==> src/rtl/dds_sweep_ctrl.sv <==
// Frequency-sweep scheduler feeding the sine_dds frequency control word.
// Steps fcw from start toward stop, holding each value for a dwell period.
module dds_sweep_ctrl #(
    parameter int FCW_W   = 24,
    parameter int DWELL_W = 16
) (
    input  logic               clk,
    input  logic               reset,
    input  logic               start,
    input  logic               abort,
    input  logic [1:0]         mode,
    input  logic [FCW_W-1:0]   fcw_start,
    input  logic [FCW_W-1:0]   fcw_stop,
    input  logic [FCW_W-1:0]   fcw_step,
    input  logic [DWELL_W-1:0] dwell,
    output logic [FCW_W-1:0]   fcw,
    output logic               busy,
    output logic               done,
    output logic               step_tick
);

    typedef enum logic {
        IDLE,
        RUN
    } state_e;

    state_e             state_q, state_d;
    logic [FCW_W-1:0]   fcw_q, fcw_d;
    logic               busy_q, busy_d;
    logic               done_q, done_d;
    logic               tick_q, tick_d;
    logic [1:0]         mode_q, mode_d;
    logic [FCW_W-1:0]   start_q, start_d;
    logic [FCW_W-1:0]   stop_q, stop_d;
    logic [FCW_W-1:0]   step_q, step_d;
    logic [FCW_W-1:0]   tgt_q, tgt_d;
    logic               tgt_is_stop_q, tgt_is_stop_d;
    logic               up_q, up_d;
    logic [DWELL_W-1:0] dwm1_q, dwm1_d;
    logic [DWELL_W-1:0] cnt_q, cnt_d;
    logic [FCW_W-1:0]   pp_tgt;

    // Saturating step toward tgt: any overshoot or wrap lands exactly on tgt.
    function automatic logic [FCW_W-1:0] step_to(
        input logic [FCW_W-1:0] cur,
        input logic [FCW_W-1:0] tgt,
        input logic [FCW_W-1:0] stp,
        input logic             up
    );
        logic [FCW_W:0]   sum;
        logic [FCW_W:0]   dif;
        logic [FCW_W-1:0] r;
        sum = {1'b0, cur} + {1'b0, stp};
        dif = {1'b0, cur} - {1'b0, stp};
        if (stp == '0) begin
            r = tgt;
        end else if (up) begin
            r = (sum[FCW_W] || sum[FCW_W-1:0] >= tgt) ? tgt : sum[FCW_W-1:0];
        end else begin
            r = (dif[FCW_W] || dif[FCW_W-1:0] <= tgt) ? tgt : dif[FCW_W-1:0];
        end
        return r;
    endfunction

    assign pp_tgt = tgt_is_stop_q ? start_q : stop_q;

    always_comb begin
        state_d       = state_q;
        fcw_d         = fcw_q;
        busy_d        = busy_q;
        done_d        = 1'b0;
        tick_d        = 1'b0;
        mode_d        = mode_q;
        start_d       = start_q;
        stop_d        = stop_q;
        step_d        = step_q;
        tgt_d         = tgt_q;
        tgt_is_stop_d = tgt_is_stop_q;
        up_d          = up_q;
        dwm1_d        = dwm1_q;
        cnt_d         = cnt_q;
        if (abort) begin
            state_d = IDLE;
            fcw_d   = '0;
            busy_d  = 1'b0;
            cnt_d   = '0;
        end else begin
            unique case (state_q)
                IDLE: begin
                    if (start) begin
                        state_d       = RUN;
                        mode_d        = (mode == 2'b11) ? 2'b00 : mode;
                        start_d       = fcw_start;
                        stop_d        = fcw_stop;
                        step_d        = fcw_step;
                        tgt_d         = fcw_stop;
                        tgt_is_stop_d = 1'b1;
                        up_d          = (fcw_start <= fcw_stop);
                        dwm1_d        = (dwell == '0) ? '0 : dwell - DWELL_W'(1);
                        cnt_d         = (dwell == '0) ? '0 : dwell - DWELL_W'(1);
                        fcw_d         = fcw_start;
                        busy_d        = 1'b1;
                        tick_d        = 1'b1;
                    end
                end
                RUN: begin
                    if (cnt_q != '0) begin
                        cnt_d = cnt_q - DWELL_W'(1);
                    end else begin
                        cnt_d  = dwm1_q;
                        tick_d = 1'b1;
                        if (fcw_q != tgt_q) begin
                            fcw_d = step_to(fcw_q, tgt_q, step_q, up_q);
                        end else begin
                            unique case (mode_q)
                                2'b01: fcw_d = start_q;
                                2'b10: begin
                                    // Turn around immediately so endpoints are not repeated.
                                    tgt_d         = pp_tgt;
                                    tgt_is_stop_d = ~tgt_is_stop_q;
                                    up_d          = ~up_q;
                                    fcw_d         = step_to(fcw_q, pp_tgt, step_q, ~up_q);
                                end
                                default: begin
                                    state_d = IDLE;
                                    busy_d  = 1'b0;
                                    done_d  = 1'b1;
                                    tick_d  = 1'b0;
                                end
                            endcase
                        end
                    end
                end
                default: state_d = IDLE;
            endcase
        end
    end

    always_ff @(posedge clk or negedge reset) begin
        if (!reset) begin
            state_q       <= IDLE;
            fcw_q         <= '0;
            busy_q        <= 1'b0;
            done_q        <= 1'b0;
            tick_q        <= 1'b0;
            mode_q        <= '0;
            start_q       <= '0;
            stop_q        <= '0;
            step_q        <= '0;
            tgt_q         <= '0;
            tgt_is_stop_q <= 1'b0;
            up_q          <= 1'b0;
            dwm1_q        <= '0;
            cnt_q         <= '0;
        end else begin
            state_q       <= state_d;
            fcw_q         <= fcw_d;
            busy_q        <= busy_d;
            done_q        <= done_d;
            tick_q        <= tick_d;
            mode_q        <= mode_d;
            start_q       <= start_d;
            stop_q        <= stop_d;
            step_q        <= step_d;
            tgt_q         <= tgt_d;
            tgt_is_stop_q <= tgt_is_stop_d;
            up_q          <= up_d;
            dwm1_q        <= dwm1_d;
            cnt_q         <= cnt_d;
        end
    end

    assign fcw       = fcw_q;
    assign busy      = busy_q;
    assign done      = done_q;
    assign step_tick = tick_q;

endmodule

==> config.mk <==
export PLATFORM = asap7
export DESIGN_NAME = dds_sweep_ctrl
export DESIGN_NICKNAME = d
export VERILOG_FILES = /design/src/rtl/dds_sweep_ctrl.sv
export SDC_FILE = /design/constraint.sdc
export NUM_CORES = 1
export LEC_CHECK = 0
export ABC_AREA = 1
export BUFFER_PORTS_ARGS = -buffer_cell BUFx2_ASAP7_75t_R
export CORE_UTILIZATION = 50
export CORNER = WC
export CTS_BUF_LIST = BUFx8_ASAP7_75t_R BUFx16f_ASAP7_75t_R
export DETAILED_ROUTE_END_ITERATION = 7
export PLACE_DENSITY = 0.66
export SLEW_MARGIN = 20
export SYNTH_ARGS = -nofsm -noshare
export SYNTH_HDL_FRONTEND = slang
export SYNTH_SLANG_ARGS = --single-unit
==> constraint.sdc <==
# times in ps, capacitances in fF
create_clock -name clk -period 1570 [get_ports clk]
set_input_delay 314 -clock clk [delete_from_list [all_inputs] [get_ports clk]]
set_output_delay 314 -clock clk [all_outputs]
set_load 1 [all_outputs]
==> results.md, run 1 <==
- Synth unique cells: 56
- Layout cell share with drive strength beyond 1: 0.249
- Num CTS Buffers: 17
- Fill count: 3215
- I/O pins: 121
- Leak: 2960 nW
- Max Slew Vio Count: 0
- F_max: 0.844 GHz
- Routed length per instance: 2.71 um
- Die area: 694 um^2
- Setup bufs post-CTS: 0
- Post-Route WL: 7850 um
- Sequential share of the synthesized area: 0.205
- Multi-input logic area: 202 um^2
- Worst min path class: register to register
- Setup TNS: 0 ps
- Vias in the first global route: 20500
- Final ANT Viol Nets: 0
- PD cells: 3350 nW/um^2
- Remaining DRCs: 0
- GRT overflow: 0
- CTS max path bufs: 2
- Worst EP required: 1678 ps
- Routability-driven placement congestion ratio: 0.673
- Die Height: 26.3 um
- Critical Path Start Type: register
- Clock Latency Late Sink: 124 ps
- TritonCTS Sinks: 160
- Final hold vios: 0
- Clock-pin slew on the worst setup and hold paths: 21 ps
- Synthesized area: 296 um^2
- Post-CTS Resized: 0
- Syn Area/Cell: 0.117 um^2
- Asr flop ratio synth: 1.00
- ANT cells: 0
- Core area: 584 um^2
- Max-Cap Viols: 0
- Hold-fix buffers, CTS: 0
- CP dominant cell by count: AOI21x1
- Commonest non-fill, non-tap cell in the layout: INVx1
- 1st-iter DRT viols: 352
- Skew final: 13.3 ps
- Root buffer cell: BUFx8
- Final Cycle Share: 0.755
- Predominant post-synthesis flop cell: DFFASRHQNx1
- Reg area: 60.7 um^2
- Worst slew margin relative to its limit: 0.212
- Cells after synthesis: 2526
- CP max FO: 15
- Top delay family on crit path: compound AO/OA/AOI/OAI gates
- Via count: 23000
- Flops & latches, synth: 160
- H-tree depth: 4
- Horiz. Die Dim: 26.3 um
- Slew @ Worst Pin: 252 ps
- Gr usage total: 0.136
- CP Class: register to register
- Maximum VDD drop: 1.34 mV
- Synth Warn #: 1
- CTS tree: built
- 1st-pass router iterations: 4
- Pre-CTS WS: 400 ps
- Setup-failing EPs final: 0
- Starting Density: 0.508
- Max stage delay cell, worst path: BUFx2
- Most frequent cells in the layout: 301 x INVx1, 268 x NOR2x1, 264 x NAND2x1
- Data arrival, critical path: 1294 ps
- Via/cell ratio: 7.94
- CP Cell Sequence: INVx1 -> FAx1 -> INVx1 -> AOI21x1 -> OAI21x1 -> NAND2x1 -> AOI21x1 -> NOR2x2 -> NOR2x1 -> AOI21x1 -> NAND2x2 -> NOR3x2 -> INVx5 -> NOR3x2 -> NAND2x2 -> INVx1 -> OAI21x1 -> BUFx2 -> AOI21x1 -> AOI21x1 -> AOI21x1 -> OAI21x1 -> AOI21x1
- Detailed Place HPWL: 6320 um
- Port Buf Inserts: 120
- Num rows: 89
- Worst setup margin: 385 ps
- Area Growth Syn to Fin: 5.35%
- Final min period: 1185 ps
- First-pass GRT wire length: 11700 um
- WP buf/inv: 5
- Nets@finish: 2798
- RSZ-0062 raised after global routing: no
- Endpoint class of the critical path: register
- Pin count of the biggest net entering global routing: 69
- Status: completed
- Crit-path max cell delay: 150 ps
per-layer routing:
metal | GRT usage | wire (um) | share of wire
M7 | 0 | 0 | 0
M6 | 0 | 0 | 0
M5 | 0.0362 | 271 | 0.035
M4 | 0.0315 | 746 | 0.095
M3 | 0.289 | 4060 | 0.52
M2 | 0.301 | 2770 | 0.35
path summary, 6_finish.rpt:
path / from / end / slack, ps / depth (start not counted)
worst min-delay path: cnt_q[11]$_DFFE_PN0P_ / cnt_q[11]$_DFFE_PN0P_ / 84 / 1
worst max-delay path: fcw[1]$_DFFE_PN0P_ / fcw[0]$_DFFE_PN0P_ / 385 / 23
worst max register to register: fcw[1]$_DFFE_PN0P_ / fcw[0]$_DFFE_PN0P_ / 385 / 23
max in group asynchronous: reset / fcw[16]$_DFFE_PN0P_ / 1010 / 3
worst min register to register: cnt_q[11]$_DFFE_PN0P_ / cnt_q[11]$_DFFE_PN0P_ / 84 / 1
min in group asynchronous: reset / step_q[5]$_DFFE_PN0P_ / 204 / 1
where the power goes:
group | switching [mW] | total, mW | leakage, nW | internal, mW
Clock | 0.0518 | 0.116 | 149 | 0.0644
Sequential | 0.0343 | 0.142 | 369 | 0.107
Combinational | 0.484 | 0.787 | 2440 | 0.300
kinds of logic (layout without fill, tap and decap cells):
group                    after synthesis  after routing  share of synthesized area
AO/OA/AOI/OAI                        885            885                      0.335
XOR/XNOR                             129            129                     0.0699
adder cells (fa/ha/maj)               23             23                     0.0107
buffers and inverters                505            535                      0.113
flip-flops                           160            160                      0.205
other                                  1            160                   0.000148
AND/OR/NAND/NOR                      823            823                      0.266
area by class of cell:
cell class              count  area share
multi-input cells        1860       0.647
flip-flops and latches    160       0.194
inverters                 348      0.0523
repair buffers            155      0.0391
tie cells                 160      0.0224
clock buffers              18      0.0176
well taps                 178      0.0166
clock inverters            14      0.0104
through the flow:
| step | power (mW) | std cells | utilization | area, um^2 | hold slack, ps |
|---|---|---|---|---|---|
| final | 1.04 | 2893 | 0.535 | 312 | 83.5 |
| after global routing | 1.08 | 2893 | 0.535 | 312 | 84.6 |
| after CTS | 1.04 | 2889 | 0.533 | 311 | 83.4 |
| after detailed placement | 0.921 | 2857 | 0.518 | 303 | 81.9 |
| after global placement | 0.911 | 2855 | 0.518 | 303 | 81.7 |
| after floorplan | 0.849 | 2685 | - | 303 | 78.5 |
worst register-to-register path, stage by stage (launching register included):
cell and delay [ps]:
DFFASRHQNx1 130, INVx1 87, FAx1 73, INVx1 57
AOI21x1 29, OAI21x1 60, NAND2x1 48, AOI21x1 43
NOR2x2 38, NOR2x1 32, AOI21x1 26, NAND2x2 29
NOR3x2 34, INVx5 21, NOR3x2 27, NAND2x2 23
INVx1 16, OAI21x1 109, BUFx2 151, AOI21x1 56
AOI21x1 27, AOI21x1 19, OAI21x1 22, AOI21x1 17
registers in the layout, summed over array words and instances, names as in the netlist:
name,count
step_tick,1
step_q,24
state_q,1
tgt_is_stop_q,1
fcw,24
tgt_q,24
up_q,1
start_q,24
mode_q,2
dwm1_q,16
done,1
stop_q,24
busy,1
cnt_q,16
synthesized netlist by cell type, types with 16 or more instances:
| cell | count | share of area |
|---|---|---|
| NAND3x1 | 25 | 0.014 |
| BUFx6f | 22 | 0.011 |
| OAI21x1 | 231 | 0.091 |
| NOR2x2 | 16 | 0.0079 |
| NAND2x1 | 264 | 0.078 |
| XOR2x2 | 85 | 0.046 |
| NOR2x1 | 268 | 0.079 |
| BUFx2 | 79 | 0.019 |
| AOI21x1 | 262 | 0.10 |
| AND2x2 | 76 | 0.022 |
| MAJx2 | 21 | 0.0093 |
| OR2x2 | 29 | 0.0086 |
| OA211x2 | 25 | 0.0098 |
| XNOR2x2 | 42 | 0.023 |
| INVx2 | 29 | 0.0057 |
| INVx1 | 306 | 0.045 |
| AO21x1 | 178 | 0.053 |
| AOI22x1 | 27 | 0.013 |
| DFFASRHQNx1 | 160 | 0.20 |
| NAND2x2 | 33 | 0.016 |
| OA21x2 | 98 | 0.034 |
| AND3x1 | 40 | 0.012 |
| OR3x1 | 28 | 0.0083 |
Power figures use the tool's default switching activity.
==> inputs of run 2 (changes only) <==
Clock period 1570 ps to 1170 ps, I/O delays scaled along.
==> run 2 against run 1 <==
Effect of this change:
- flip-flop and latch count stayed put
- sequential power increased by 32%
- clock power rose by 33%
- clock skew is 1.3 ps lower
- total power grew 34%
- via count up 0.15%
- largest cell class unchanged
- largest power group unchanged
==> results.md, run 2 (synthesized netlist as in run 1, its figures left out) <==
- Most frequent cells in the layout: 302 x INVx1, 268 x NOR2x1, 264 x NAND2x1
- Die Height: 26.3 um (unchanged)
- Status: completed
- Vias in the first global route: 20600 (+0.74%)
- Hold Startpoint: cnt_q[11]$_DFFE_PN0P_
- Reg2Reg Launch Point: fcw[1]$_DFFE_PN0P_
- Multi-input logic area: 202 um^2 (unchanged)
- Worst min path class: register to register
- Fill count: 3201 (-0.44%)
- Starting Density: 0.508 (unchanged)
- Core area: 584 um^2 (unchanged)
- Worst Hold Endpoint: cnt_q[11]$_DFFE_PN0P_
- CP max FO: 12 (-3)
- F_max: 0.914 GHz (+8.4%)
- PD cells: 4480 nW/um^2 (+34%)
- Setup bufs post-CTS: 0 (unchanged)
- Num CTS Buffers: 17 (unchanged)
- Final Cell Area: 312 um^2 (-0.22%)
- Pin count of the biggest net entering global routing: 68 (-1.4%)
- Remaining DRCs: 0 (unchanged)
- M2 Wirelength: 2760 um (-0.40%)
- TritonCTS Sinks: 160 (unchanged)
- Max Slew Vio Count: 0 (unchanged)
- CP Class: register to register
- Final ANT Viol Nets: 0 (unchanged)
- Reg area: 60.7 um^2 (unchanged)
- Setup TNS: 0 ps (unchanged)
- Worst Reg-to-Reg Cells: 23 (unchanged)
- Port Buf Inserts: 120 (unchanged)
- Die area: 694 um^2 (unchanged)
- Post-DP Area: 303 um^2 (+0.21%)
- ANT cells: 0 (unchanged)
- WP buf/inv: 4 (-1)
- Slew @ Worst Pin: 248 ps (-3.88 ps)
- Max-Cap Viols: 0 (unchanged)
- H-tree depth: 4 (unchanged)
- Nets@finish: 2799 (+0.036%)
- Final min period: 1094 ps (-91.8 ps)
- Detailed Place HPWL: 6340 um (+0.33%)
- CTS max path bufs: 2 (unchanged)
- Post-Route WL: 7900 um (+0.65%)
- Via/cell ratio: 7.95 (+0.11%)
- Worst slew margin relative to its limit: 0.225 (+0.0121)
- Top delay family on crit path: simple AND/OR/NAND/NOR gates
- Worst EP required: 1276 ps (-402 ps)
- Endpoint class of the critical path: register
- Final Cycle Share: 0.935 (+0.180)
- Critical Path Start Type: register
- Crit-path max cell delay: 127 ps (-23 ps)
- Area Growth Syn to Fin: 5.12%
- Final hold vios: 0 (unchanged)
- RSZ-0062 raised after global routing: no
- R2r setup slk: 76 ps (-308 ps)
- 1st-pass router iterations: 4 (unchanged)
- CP Cell Sequence: INVx1 -> FAx1 -> INVx1 -> AOI21x1 -> OAI21x1 -> NAND2x1 -> AOI21x1 -> OAI21x1 -> INVx1 -> OAI21x1 -> NAND2x1 -> NAND2x2 -> INVx2 -> NAND3x1 -> NOR2x1 -> NOR2x2 -> NAND2x1 -> NAND2x1 -> OAI21x1 -> AOI21x1 -> AOI21x1 -> OAI21x1 -> AOI21x1
- Final Total Pwr: 1.40 mW (+34%)
- WHS Path Cells: 1 (unchanged)
- Gr usage total: 0.136 (+0.000938)
- Root buffer cell: BUFx8
- M3 WL: 4060 um (-0.15%)
- Skew final: 12.1 ps (-1.28 ps)
- Clock-pin slew on the worst setup and hold paths: 22 ps (about the same)
- Maximum VDD drop: 1.94 mV (+45%)
- Data arrival, critical path: 1200 ps (-94 ps)
- M4 WL: 784 um (+5.1%)
- First-pass GRT wire length: 11800 um (+0.48%)
- Leak: 2940 nW (-0.60%)
- Setup-failing EPs final: 0 (unchanged)
- Horiz. Die Dim: 26.3 um (unchanged)
- Commonest non-fill, non-tap cell in the layout: INVx1
- Final Core Density: 0.534 (-0.00117)
- 1st-iter DRT viols: 384 (+9.1%)
- I/O pins: 121 (unchanged)
- Clock Latency Late Sink: 123 ps (about the same)
- Num rows: 89 (unchanged)
- Max stage delay cell, worst path: DFFASRHQNx1
- Hold-fix buffers, CTS: 0 (unchanged)
- Via count: 23000 (+0.15%)
- Routed length per instance: 2.73 um (+0.61%)
- Routability-driven placement congestion ratio: 0.647 (-3.9%)
- Reg-to-Reg End: fcw[11]$_DFFE_PN0P_
- Layout cell share with drive strength beyond 1: 0.249 (about the same)
- CTS tree: built
- GRT overflow: 0 (unchanged)
- Post-CTS Resized: 0 (unchanged)
run 2: cell count changes in the layout (fill, tap and decap cells not counted), moves of 2 or more:
cell | before | now
BUFx2 | 143 | 140
INVx8 | 1 | 4
BUFx5 | 4 | 7
BUFx12f | 2 | 0
CKINVDCx8 | 2 | 0
BUFx3 | 3 | 7
run 2: report_power, final:
| group | leakage [nW] | total [mW] | internal [mW] | switching (mW) |
|---|---|---|---|---|
| combinational | 2430 | 1.06 | 0.403 | 0.650 |
| clock | 147 | 0.154 | 0.0844 | 0.0691 |
| sequential | 369 | 0.188 | 0.143 | 0.0446 |
run 2: how the worst max path moves through the flow:
stage,from,to,slack [ps],cells after the start
3_3_place_gp,fcw[1]$_DFFE_PN0P_,fcw[0]$_DFFE_PN0P_,127,23
2_1_floorplan,fcw[1]$_DFFE_PN0P_,fcw[5]$_DFFE_PN0P_,253,22
6_report,fcw[1]$_DFFE_PN0P_,fcw[11]$_DFFE_PN0P_,76,23
4_1_cts,fcw[1]$_DFFE_PN0P_,fcw[10]$_DFFE_PN0P_,96,23
3_5_place_dp,step_q[0]$_DFFE_PN0P_,fcw[1]$_DFFE_PN0P_,103,22
5_1_grt,fcw[1]$_DFFE_PN0P_,fcw[4]$_DFFE_PN0P_,35,23
run 2: metrics by stage:
stage | hold slack, ps | setup WS (ps) | instances
floorplan | 78.5 | 253 | 2685
global placement | 82.1 | 127 | 2862
detailed placement | 83.2 | 103 | 2862
CTS | 83.1 | 96.1 | 2894
global route | 86.3 | 35.4 | 2894
finish | 82.6 | 76.3 | 2894
run 2: area by class of cell:
cell class | instances | area share
Sequential cell | 160 | 0.195
Clock buffer | 17 | 0.0170
Multi-Input combinational cell | 1860 | 0.649
Clock inverter | 15 | 0.00955
Timing Repair Buffer | 156 | 0.0384
Tap cell | 178 | 0.0167
Tie cell | 160 | 0.0225
Inverter | 348 | 0.0525
run 2: routing by layer:
| layer | global-route usage | share of wire | vias up |
|---|---|---|---|
| M7 | 0 | 0 | - |
| M2 | 0.303 | 0.35 | 12800 |
| M3 | 0.289 | 0.51 | 1507 |
| M4 | 0.0297 | 0.099 | 182 |
| M1 | - | - | 8483 |
| M6 | 0 | 0.0016 | 0 |
| M5 | 0.0404 | 0.037 | 2 |
run 2: worst reg2reg max path, stage by stage, from the launching register on:
cell	delay, ps
DFFASRHQNx1	127
INVx1	80
FAx1	85
INVx1	57
AOI21x1	28
OAI21x1	47
NAND2x1	58
AOI21x1	28
OAI21x1	41
INVx1	25
OAI21x1	23
NAND2x1	24
NAND2x2	31
INVx2	20
NAND3x1	25
NOR2x1	28
NOR2x2	54
NAND2x1	39
NAND2x1	120
OAI21x1	47
AOI21x1	27
AOI21x1	25
OAI21x1	22
AOI21x1	17
==> inputs of run 3 (changes only) <==
Settings changed: ABC_AREA 1 to unset, CORE_UTILIZATION 50 to 35, PLACE_DENSITY 0.66 to unset.
==> run 3 against run 2 <==
Effect of this change:
- via count is 3.8% higher
- wire length rose by 11%
- highest routed layer is now M5
- first-iteration DRC count up 74%
- synthesized area down 3.8%
- largest power group unchanged
- setup slack got worse by 1.2 ps
==> results.md, run 3 <==
- CP dominant cell by count: AO21x1
- Post-route insts no fill: 2700 (-6.7%)
- Detailed Place HPWL: 6770 um (+6.7%)
- GRT overflow: 0 (unchanged)
- Max stage delay cell, worst path: DFFASRHQNx1
- Post-DP Area: 298 um^2 (-1.8%)
- Endpoint class of the critical path: register
- Die Height: 30.5 um (+16%)
- Most frequent cells in the layout: 192 x AO21x1, 162 x AND2x2, 160 x DFFASRHQNx1, 160 x TIEHIx1, 160 x BUFx2
- Setup bufs post-CTS: 0 (unchanged)
- Starting Density: 0.353 (-0.155)
- Cells after synthesis: 2242 (-11%)
- Count leader, synth: AO21x1
- Placed Cells: 2664 (-6.9%)
- WP buf/inv: 2 (-2)
- Die area: 933 um^2 (+34%)
- Worst slew margin relative to its limit: 0.274 (+0.0495)
- Final Cycle Share: 0.936 (+0.00104)
- Synth Warn #: 1 (unchanged)
- Reg2Reg Launch Point: step_q[0]$_DFFE_PN0P_
- Pre-CTS WS: 91.8 ps (-11.0 ps)
- Slew @ Worst Pin: 232 ps (-15.8 ps)
- TritonCTS Sinks: 160 (unchanged)
- Setup-failing EPs final: 0 (unchanged)
- Top delay family on crit path: compound AO/OA/AOI/OAI gates
- Skew final: 13.3 ps (+1.24 ps)
- Num rows: 105 (+18%)
- Final ANT Viol Nets: 0 (unchanged)
- Hold Startpoint: dwm1_q[2]$_DFFE_PN0P_
- Worst min path class: register to register
- Horiz. Die Dim: 30.5 um (+16%)
- Final min period: 1095 ps (+1.22 ps)
- Synth unique cells: 53 (-5.4%)
- Routed length per instance: 3.24 um (+19%)
- CP Class: register to register
- Clock-pin slew on the worst setup and hold paths: 24 ps (+2 ps)
- CP Cell Sequence: INVx1 -> NAND2x1 -> FAx1 -> OR2x2 -> MAJx2 -> AO21x1 -> AO21x1 -> OA21x2 -> AOI211x1 -> XNOR2x2 -> AND4x1 -> AND5x2 -> AO221x2 -> OA211x2 -> BUFx2 -> NOR3x1 -> AOI211x1 -> AO21x1
- Nets@finish: 2520 (-10%)
- Layout cell share with drive strength beyond 1: 0.382 (+0.133)
- Synthesized area: 285 um^2 (-3.8%)
- Critical Path Start: step_q[0]$_DFFE_PN0P_
- Syn Area/Cell: 0.127 um^2 (+8.4%)
- Worst EP required: 1258 ps (-18 ps)
- Core area: 808 um^2 (+38%)
- Num CTS Buffers: 17 (unchanged)
- Critical Path Start Type: register
- Max-Cap Viols: 0 (unchanged)
- Hold-fix buffers, CTS: 0 (unchanged)
- Root buffer cell: BUFx8
- I/O pins: 121 (unchanged)
- Logic gate share of total power: 0.697 (-0.058)
- CP max FO: 8 (-4)
- Post-CTS Resized: 0 (unchanged)
- Reg power frac: 0.160 (+0.025)
- Final Core Density: 0.380 (-0.154)
- Routability-driven placement congestion ratio: 0.645 (-0.34%)
- 1st-iter DRT viols: 670 (+74%)
- Clk pwr share: 0.143 (+0.033)
- Final hold vios: 0 (unchanged)
- PD cells: 3750 nW/um^2 (-16%)
- Status: completed
- H-tree depth: 4 (unchanged)
- Sequential share of the synthesized area: 0.213 (+0.00810)
- Post-Route WL: 8740 um (+11%)
- Final Cell Area: 307 um^2 (-1.4%)
- Predominant post-synthesis flop cell: DFFASRHQNx1
- Hold_ws: 82.0 ps (-0.525 ps)
- Via count: 23900 (+3.8%)
- Synth area leaders: DFFASRHQNx1 21%, AO21x1 6.0%, XNOR2x2 5.5%
- Cell taking the most area after synthesis: DFFASRHQNx1
- Data arrival, critical path: 1183 ps (-17 ps)
- Gr usage total: 0.110 (-0.0265)
- Leak: 3100 nW (+5.2%)
- Pin count of the biggest net entering global routing: 74 (+8.8%)
- F_max: 0.913 GHz (-0.11%)
- Setup TNS: 0 ps (unchanged)
- Top cells by count, synth: 194 x AO21x1, 162 x AND2x2, 160 x DFFASRHQNx1, 149 x INVx1, 139 x NAND2x1
- Flops & latches, synth: 160 (unchanged)
- Sw Share: 0.475 (-0.0713)
- ANT cells: 0 (unchanged)
- CTS max path bufs: 2 (unchanged)
- Worst setup margin: 75.1 ps (-1.22 ps)
- Vias in the first global route: 20500 (-0.71%)
- Max Slew Vio Count: 0 (unchanged)
- First-pass GRT wire length: 12600 um (+6.8%)
- 1st-pass router iterations: 4 (unchanged)
- Commonest non-fill, non-tap cell in the layout: AO21x1
- Internal power consumption: 601 uW (-4.8%)
- Maximum VDD drop: 1.49 mV (-23%)
- CTS tree: built
- Final Total Pwr: 1.15 mW (-18%)
- Clock Latency Late Sink: 125 ps (+2 ps)
- Via/cell ratio: 8.85 (+11%)
- RSZ-0062 raised after global routing: no
- Share of the synthesized area in the top cell type: 0.213 (+0.00810)
- Remaining DRCs: 0 (unchanged)
- Area Growth Syn to Fin: 7.74%
- Asr flop ratio synth: 1.00 (unchanged)
- Psw: 547 uW (-28%)
- Port Buf Inserts: 120 (unchanged)
- Crit-path max cell delay: 126 ps (-2 ps)
-- run 3: cell count changes after synthesis, moves of 33 or more --
cell / before / now
AND2x2: 76 / 162
AND4x1: 7 / 43
AOI21x1: 262 / 68
BUFx2: 79 / 122
INVx1: 306 / 149
NAND2x1: 264 / 139
NOR2x1: 268 / 108
OA211x2: 25 / 111
OAI21x1: 231 / 80
OR2x2: 29 / 78
OR3x1: 28 / 75
OR4x1: 2 / 35
XNOR2x2: 42 / 97
-- run 3: final cells by class --
type                            instances  area, um^2
Fill cell                            3946         501
Timing Repair Buffer                  178        13.9
Multi-Input combinational cell       1758         203
Tap cell                              263        7.67
Inverter                              149        6.56
Sequential cell                       160        60.7
Clock buffer                           17        5.31
Clock inverter                         15        3.51
Tie cell                              160        7.00
-- run 3: final timing paths --
kind | to | slack (ps) | depth (start not counted)
worst max register to register | fcw[21]$_DFFE_PN0P_ | 75 | 18
worst min register to register | dwm1_q[2]$_DFFE_PN0P_ | 82 | 1
max in group asynchronous | tgt_q[6]$_DFFE_PN0P_ | 823 | 2
worst min-delay path | dwm1_q[2]$_DFFE_PN0P_ | 82 | 1
worst max-delay path | fcw[21]$_DFFE_PN0P_ | 75 | 18
min in group asynchronous | step_q[3]$_DFFE_PN0P_ | 134 | 1
-- run 3: routing by layer --
layer | vias up | track usage | routed length [um]
M7 | - | 0 | 0
M6 | 0 | 0 | 0
M5 | 0 | 0.0251 | 262
M4 | 173 | 0.0375 | 1130
M3 | 1911 | 0.203 | 3940
M2 | 13500 | 0.273 | 3410
M1 | 8308 | - | -
-- run 3: logic make-up (layout without fill, tap and decap cells) --
| family | after synthesis | after routing | share of synthesized area |
|---|---|---|---|
| AO/OA/AOI/OAI | 787 | 787 | 0.343 |
| buffers and inverters | 323 | 359 | 0.0768 |
| other | 1 | 160 | 0.000153 |
| AND/OR/NAND/NOR | 754 | 754 | 0.249 |
| flip-flops | 160 | 160 | 0.213 |
| adder cells (fa/ha/maj) | 51 | 51 | 0.0240 |
| XOR/XNOR | 166 | 166 | 0.0941 |
-- run 3: worst reg2reg max path, stage by stage, from the launching register on --
cell and delay, ps:
DFFASRHQNx1 126, INVx1 46, NAND2x1 25, FAx1 56, OR2x2 52, MAJx2 40
AO21x1 40, AO21x1 47, OA21x2 60, AOI211x1 76, XNOR2x2 64, AND4x1 52
AND5x2 68, AO221x2 64, OA211x2 64, BUFx2 76, NOR3x1 42, AOI211x1 27
AO21x1 38
-- run 3: power groups by stage --
stage	clock [mW]	sequential (mW)	combinational, mW
2_1_floorplan	0	0.161	0.713
3_3_place_gp	0	0.184	0.779
3_5_place_dp	0	0.185	0.784
5_1_grt	0.171	0.186	0.826
4_1_cts	0.166	0.183	0.788
6_report	0.165	0.184	0.802
